==> src/rtl/layer_sched_pkg.sv <==
// rtl/layer_sched_pkg.sv - shared types and defaults for the layer priority scheduler
//
// Holds the layer-index type, the config FSM state encoding and the
// default/maximum layer counts used by the top and the priority encoder.
package layer_sched_pkg;

    localparam int NUM_LAYERS_DEFAULT = 8;
    localparam int MAX_LAYERS         = 8;

    typedef logic [2:0] layer_idx_t;

    typedef enum logic [1:0] {
        ST_RUN,
        ST_PENDING,
        ST_APPLY
    } sched_state_t;

endpackage

==> src/rtl/layer_priority_encoder.sv <==
// rtl/layer_priority_encoder.sv - combinational masked priority search over the active table
//
// Ports:
//   table_flat : active table, slot s in bits [3s+2:3s]; slot 0 is highest priority
//   dr_eff     : per-layer drawing request after blink masking
//   hit        : some slot points at a requesting layer
//   layer      : layer index held by the lowest such slot (0 when no hit)
module layer_priority_encoder
    import layer_sched_pkg::*;
#(
    parameter int NUM_LAYERS = NUM_LAYERS_DEFAULT
) (
    input  logic [3*NUM_LAYERS-1:0] table_flat,
    input  logic [NUM_LAYERS-1:0]   dr_eff,
    output logic                    hit,
    output layer_idx_t              layer
);

    logic [MAX_LAYERS-1:0] dr_ext;

    // Walk from the lowest priority slot upward so the last match written
    // is the lowest slot; duplicates therefore resolve to the lower slot.
    always_comb begin
        dr_ext = MAX_LAYERS'(dr_eff);
        hit    = 1'b0;
        layer  = '0;
        for (int s = NUM_LAYERS - 1; s >= 0; s--) begin
            if (dr_ext[table_flat[3*s +: 3]]) begin
                hit   = 1'b1;
                layer = table_flat[3*s +: 3];
            end
        end
    end

endmodule

==> src/rtl/layer_priority_scheduler.sv <==
// rtl/layer_priority_scheduler.sv - per-pixel layer arbitration with frame-synchronous table updates and blinking
//
// Ports:
//   clk, resetN     : clock, asynchronous active-low reset
//   startOfFrame    : one-cycle pulse at the first pixel of a frame
//   layerDR         : per-layer drawing request
//   layerRGB        : packed per-layer colours, layer i in [8i+7:8i]
//   bgRGB           : background colour when no layer wins
//   blinkEn         : per-layer blink enable
//   cfgValid/Ready  : shadow-table write handshake
//   cfgSlot/Layer   : slot to write and layer index to store there
//   cfgCommit       : request to copy the shadow table into the active table
//   RGBOut          : registered pixel colour
//   winLayer        : registered winning layer (0 when none)
//   anyHit          : registered "some layer won"
module layer_priority_scheduler
    import layer_sched_pkg::*;
#(
    parameter int NUM_LAYERS   = NUM_LAYERS_DEFAULT,
    parameter int BLINK_FRAMES = 16
) (
    input  logic                    clk,
    input  logic                    resetN,
    input  logic                    startOfFrame,
    input  logic [NUM_LAYERS-1:0]   layerDR,
    input  logic [8*NUM_LAYERS-1:0] layerRGB,
    input  logic [7:0]              bgRGB,
    input  logic [NUM_LAYERS-1:0]   blinkEn,
    input  logic                    cfgValid,
    output logic                    cfgReady,
    input  logic [2:0]              cfgSlot,
    input  logic [2:0]              cfgLayer,
    input  logic                    cfgCommit,
    output logic [7:0]              RGBOut,
    output logic [2:0]              winLayer,
    output logic                    anyHit
);

    localparam logic [3:0] LAYER_LIMIT = 4'(NUM_LAYERS);
    localparam logic [7:0] FRAME_LAST  = 8'(BLINK_FRAMES - 1);
    localparam int         RGB_W       = 8 * MAX_LAYERS;

    sched_state_t state, state_nxt;

    layer_idx_t active_tbl [NUM_LAYERS];
    layer_idx_t shadow_tbl [NUM_LAYERS];

    logic                    cfg_wr;
    logic [7:0]              frameCnt;
    logic                    blinkPhase;
    logic [NUM_LAYERS-1:0]   dr_eff;
    logic [3*NUM_LAYERS-1:0] table_flat;
    logic                    enc_hit;
    layer_idx_t              enc_layer;
    logic [RGB_W-1:0]        rgb_ext;

    // Config FSM: writes are only accepted in RUN, which also freezes the
    // shadow table while a commit waits for the frame boundary.
    always_ff @(posedge clk or negedge resetN) begin
        if (!resetN) begin
            state <= ST_RUN;
        end else begin
            state <= state_nxt;
        end
    end

    always_comb begin
        state_nxt = state;
        cfgReady  = 1'b0;
        case (state)
            ST_RUN: begin
                cfgReady = 1'b1;
                if (cfgCommit) begin
                    state_nxt = ST_PENDING;
                end
            end
            ST_PENDING: begin
                if (startOfFrame) begin
                    state_nxt = ST_APPLY;
                end
            end
            ST_APPLY: begin
                state_nxt = ST_RUN;
            end
            default: begin
                state_nxt = ST_RUN;
            end
        endcase
    end

    // Out-of-range slots or layers complete the handshake but store nothing.
    assign cfg_wr = cfgValid && cfgReady
                    && ({1'b0, cfgSlot}  < LAYER_LIMIT)
                    && ({1'b0, cfgLayer} < LAYER_LIMIT);

    always_ff @(posedge clk or negedge resetN) begin
        if (!resetN) begin
            for (int s = 0; s < NUM_LAYERS; s++) begin
                active_tbl[s] <= layer_idx_t'(s);
                shadow_tbl[s] <= layer_idx_t'(s);
            end
        end else begin
            for (int s = 0; s < NUM_LAYERS; s++) begin
                if (cfg_wr && (cfgSlot == layer_idx_t'(s))) begin
                    shadow_tbl[s] <= cfgLayer;
                end
                if (state == ST_APPLY) begin
                    active_tbl[s] <= shadow_tbl[s];
                end
            end
        end
    end

    // Blink timing: phase starts visible and flips every BLINK_FRAMES frames.
    always_ff @(posedge clk or negedge resetN) begin
        if (!resetN) begin
            frameCnt   <= '0;
            blinkPhase <= 1'b1;
        end else if (startOfFrame) begin
            if (frameCnt == FRAME_LAST) begin
                frameCnt   <= '0;
                blinkPhase <= ~blinkPhase;
            end else begin
                frameCnt <= frameCnt + 8'd1;
            end
        end
    end

    assign dr_eff = blinkPhase ? layerDR : (layerDR & ~blinkEn);

    always_comb begin
        table_flat = '0;
        for (int s = 0; s < NUM_LAYERS; s++) begin
            table_flat[3*s +: 3] = active_tbl[s];
        end
    end

    layer_priority_encoder #(
        .NUM_LAYERS(NUM_LAYERS)
    ) u_encoder (
        .table_flat(table_flat),
        .dr_eff    (dr_eff),
        .hit       (enc_hit),
        .layer     (enc_layer)
    );

    assign rgb_ext = RGB_W'(layerRGB);

    always_ff @(posedge clk or negedge resetN) begin
        if (!resetN) begin
            RGBOut   <= '0;
            winLayer <= '0;
            anyHit   <= 1'b0;
        end else if (enc_hit) begin
            RGBOut   <= rgb_ext[{enc_layer, 3'b000} +: 8];
            winLayer <= enc_layer;
            anyHit   <= 1'b1;
        end else begin
            RGBOut   <= bgRGB;
            winLayer <= '0;
            anyHit   <= 1'b0;
        end
    end

endmodule

==> config.mk <==
export PLATFORM = ihp-sg13g2
export DESIGN_NAME = layer_priority_scheduler
export DESIGN_NICKNAME = d
export VERILOG_FILES = /design/src/rtl/layer_sched_pkg.sv /design/src/rtl/layer_priority_encoder.sv /design/src/rtl/layer_priority_scheduler.sv
export SDC_FILE = /design/constraint.sdc
export NUM_CORES = 1
export LEC_CHECK = 0
export BUFFER_PORTS_ARGS = -buffer_cell sg13g2_buf_2
export CAP_MARGIN = 20
export CORE_MARGIN = 20
export CORE_UTILIZATION = 57
export CTS_CLUSTER_SIZE = 7
export DETAILED_ROUTE_END_ITERATION = 12
export HOLD_SLACK_MARGIN = 0.06
export PLACE_DENSITY_LB_ADDON = 0.1
export REMOVE_ABC_BUFFERS = 1
export SLEW_MARGIN = 25
export SYNTH_ARGS = -nofsm -noshare
export SYNTH_HDL_FRONTEND = slang
export SYNTH_SLANG_ARGS = --single-unit
==> constraint.sdc <==
create_clock -name clk -period 2.8 [get_ports clk]
set_input_delay 0.56 -clock clk [delete_from_list [all_inputs] [get_ports clk]]
set_output_delay 0.56 -clock clk [all_outputs]
set_load 0.01 [all_outputs]
==> impl_summary.log <==
INFO  metric tightest_slew = 0.373 ns
INFO  metric synth.most_common_cell = sg13g2_nand2_1
INFO  metric post_synth_instance_area = 9210 um^2
INFO  metric ctsLongestPathBuffers = 2
INFO  metric static-leakage-power = 0.400 uW
INFO  metric grt.overflow.total = 0
INFO  metric unrepaired_setup_endpoints_after_global_routing = false
INFO  metric synth_warnings = 1
INFO  metric whs = 0.274 ns
INFO  metric critPathSlowestCell = sg13g2_a221oi_1
INFO  metric drtAntennaViolNets = 0
INFO  metric netlist_instances = 522
INFO  metric port-buffer-count = 111
INFO  metric synth.avg_cell_area = 17.6 um^2
INFO  metric routed-wl-metal3 = 7810 um
INFO  metric design.die.area = 27,900 um^2
INFO  metric grt_start_max_net_pins = 17
INFO  metric fill_cells = 743
INFO  metric postPlaceCellArea = 9590 um^2
INFO  metric period_needed = 2.38 ns
INFO  metric clk_root_buffer_cell = sg13g2_buf_4
INFO  metric quantity_of_hold_fixing_buffers_added_after_cts = 0
INFO  metric grt_first_pass_wirelength = 28,700 um
INFO  metric finalMaxSlewViolations = 0
INFO  metric timing_hold_violations_final = 0
INFO  metric cts_resizes = 0
INFO  metric grt_use_total = 8.95%
INFO  metric final.period_utilization = 85.2%
INFO  metric core = 15,300 um^2
INFO  metric drt-total-wl = 18,700 um
INFO  metric dr_wl_metal4 = 572 um
INFO  metric drt_first_iter_violations = 241
INFO  metric antenna_cells = 0
INFO  metric postLayoutCellArea = 10,000 um^2
INFO  metric cts_setup_buffers = 0
INFO  metric clock.fmax = 419 MHz
INFO  metric drv_fanout = 1
INFO  metric drt_pass1_iterations = 4
INFO  metric synth.top_cells.by_area = sg13g2_dfrbpq_1 38%, sg13g2_mux2_1 12%, sg13g2_mux4_1 7.0%, sg13g2_nand2_1 6.2%, sg13g2_a221oi_1 5.4%
INFO  metric initial_core_util = 60.1%
INFO  metric dominantRegCellSynth = sg13g2_dfrbpq_1
INFO  metric cp_arrival = 2.59 ns
INFO  metric worst_ep_required_time = 3.01 ns
INFO  metric count_of_cell_types_in_the_netlist = 37
INFO  metric vias = 4,169
INFO  metric chipHeight = 167 um
INFO  metric grt_antenna_before_repair = 0
INFO  metric synth.ff_latch_count = 71
INFO  metric metal2_length = 10,300 um
INFO  metric timing.critical_path.fanout_max = 8
INFO  metric finalSetupViolations = 0
INFO  metric crit_path_max_incr_delay = 0.31 ns
INFO  metric critical_path.most_common_cell = sg13g2_a221oi_1
INFO  metric slew_headroom = 85.1%
INFO  metric hold_path_class = flop to flop
INFO  metric part_of_the_yosys_area_used_for_sequential_elements = 37.8%
INFO  metric drt-wirelength-per-cell = 29.2 um
INFO  metric cts_inserted_buffers = 17
INFO  metric failed_checks = max-fanout violations
INFO  metric count_of_h_tree_levels_built_during_cts = 4
INFO  metric area_growth_syn_to_layout = 8.84%
INFO  metric cts_tree = done
INFO  metric crit_path_cell_trace = buf_1 > mux2_1 > a221oi_1 > or4_1 > a221oi_1 > or4_1 > a221oi_1 > buf_8 > mux4_1 > nand2b_1 > nand3_1
INFO  metric dp_hpwl = 15,300 um
INFO  metric cts_num_sinks = 71
INFO  metric synth_common_cells = 79 x sg13g2_nand2_1, 71 x sg13g2_dfrbpq_1, 59 x sg13g2_mux2_1, 50 x sg13g2_nand2b_1, 34 x sg13g2_a221oi_1
INFO  metric crit_type = flop to flop
INFO  metric timing.critical_path.to_type = flop
INFO  metric vias_per_cell = 6.49
INFO  metric grt_pass1_vias = 4,144
INFO  metric clock-skew-final = 0.00504 ns
INFO  metric num-nets-final = 734
INFO  metric hold_critical_path_depth = 1
INFO  metric netlist.top_cell.by_area = sg13g2_dfrbpq_1
INFO  metric drive_gt1_share = 21.8%
INFO  metric die_x = 167 um
INFO  metric floorplan.tapcells = 0
INFO  metric clkTransAtPathRegs = 0.04 ns
INFO  metric clock_latency_of_the_later_clocked_register_in_the_worst_skew_pair = 0.33 ns
INFO  metric max_cap_viol_count = 0
INFO  metric vdd.ir_drop.worst = 0.0171 V
INFO  metric design.portCount = 112
INFO  metric detail_route.drc_violations = 0
INFO  metric floorplan.rows = 32
INFO  metric critPathLaunchType = flop
INFO  metric power_density = 580 nW/um^2
INFO  metric synthDominantCellAreaShare = 37.8%
INFO  metric setup-tns-final = 0 ns
INFO  metric ff2ff_path_depth = 11
INFO  metric placer_s_final_routability_congestion_estimate = 0.553
INFO  metric status = complete, but fails checks
[worst max-delay path: cells and delay by family (launching register included)]
family | cells | cell delay, ns
DFF | 1 | 0.25
and+or+nand+nor | 4 | 0.53
AOI/OAI and AO/OA | 3 | 0.63
muxes | 2 | 0.45
buffers and inverters | 2 | 0.41
[metrics by stage]
step / total power, uW / std cells / worst slack (ns) / util [%]
5_1_grt: 6130 / 642 / 0.227 / 65.4
3_3_place_gp: 5030 / 616 / 0.306 / 62.5
3_5_place_dp: 5100 / 616 / 0.264 / 62.5
6_report: 5820 / 642 / 0.416 / 65.4
2_1_floorplan: 4500 / 461 / -0.770 / -
4_1_cts: 5830 / 642 / 0.410 / 65.4
[cells in the final DEF, fill, tap and decap left out, types with 17 or more instances in the layout]
| cell type | instances |
|---|---|
| sg13g2_buf_1 | 40 |
| sg13g2_dfrbpq_1 | 71 |
| sg13g2_buf_8 | 18 |
| sg13g2_mux4_1 | 17 |
| sg13g2_buf_2 | 113 |
| sg13g2_nand3_1 | 21 |
| sg13g2_inv_1 | 22 |
| sg13g2_a221oi_1 | 34 |
| sg13g2_o21ai_1 | 32 |
| sg13g2_mux2_1 | 59 |
| sg13g2_nand2b_1 | 50 |
| sg13g2_nand2_1 | 79 |
[registers in the layout, indices dropped and copies added (netlist names)]
signal and flops:
RGBOut 8, active_tbl 24, anyHit 1, blinkPhase 1, frameCnt 8, shadow_tbl 24
state 2, winLayer 3
[path summary, 6_finish.rpt]
path                                from         to  slack (ns)
max                        active_tbl[3]  RGBOut[1]        0.42
max in group asynchronous         resetN     anyHit        1.60
min                             state[1]   state[0]        0.27
min in group asynchronous         resetN   state[0]        0.46
min reg2reg                     state[1]   state[0]        0.27
max reg2reg                active_tbl[3]  RGBOut[1]        0.42
[layer usage]
layer / track usage [%] / share of wire, % / vias to the layer above
Metal5: 0 / 0.13 / -
Metal4: 0.0802 / 3.1 / 3
Metal3: 13.4 / 42 / 120
Metal2: 23.5 / 55 / 1893
Metal1: - / - / 2153
[power breakdown]
| group | switching (uW) | internal [uW] |
|---|---|---|
| clock | 285 | 439 |
| sequential | 236 | 2030 |
| combinational | 1170 | 1660 |
| total | 1690 | 4130 |
[final cells by class]
type                    instances  area [um^2]  area share, %
clock buffers                  17          392           3.91
clock inverters                 9         49.0          0.489
inverters                      14         88.9          0.887
multi-input cells             376         4660           46.4
flip-flops and latches         71         3480           34.7
repair buffers                155         1360           13.6
[cells by family (layout without fill, tap and decap cells)]
kind of cell / count (synthesis) / in the layout / share of synthesized area [%]
AND/OR/NAND/NOR: 207 / 207 / 19.7
buffers and inverters: 75 / 195 / 11.7
multiplexers: 76 / 76 / 18.7
flip-flops: 71 / 71 / 37.8
AO/OA/AOI/OAI: 85 / 85 / 10.9
XOR/XNOR: 8 / 8 / 1.26
Note: power is estimated with default switching activity, not from simulation.
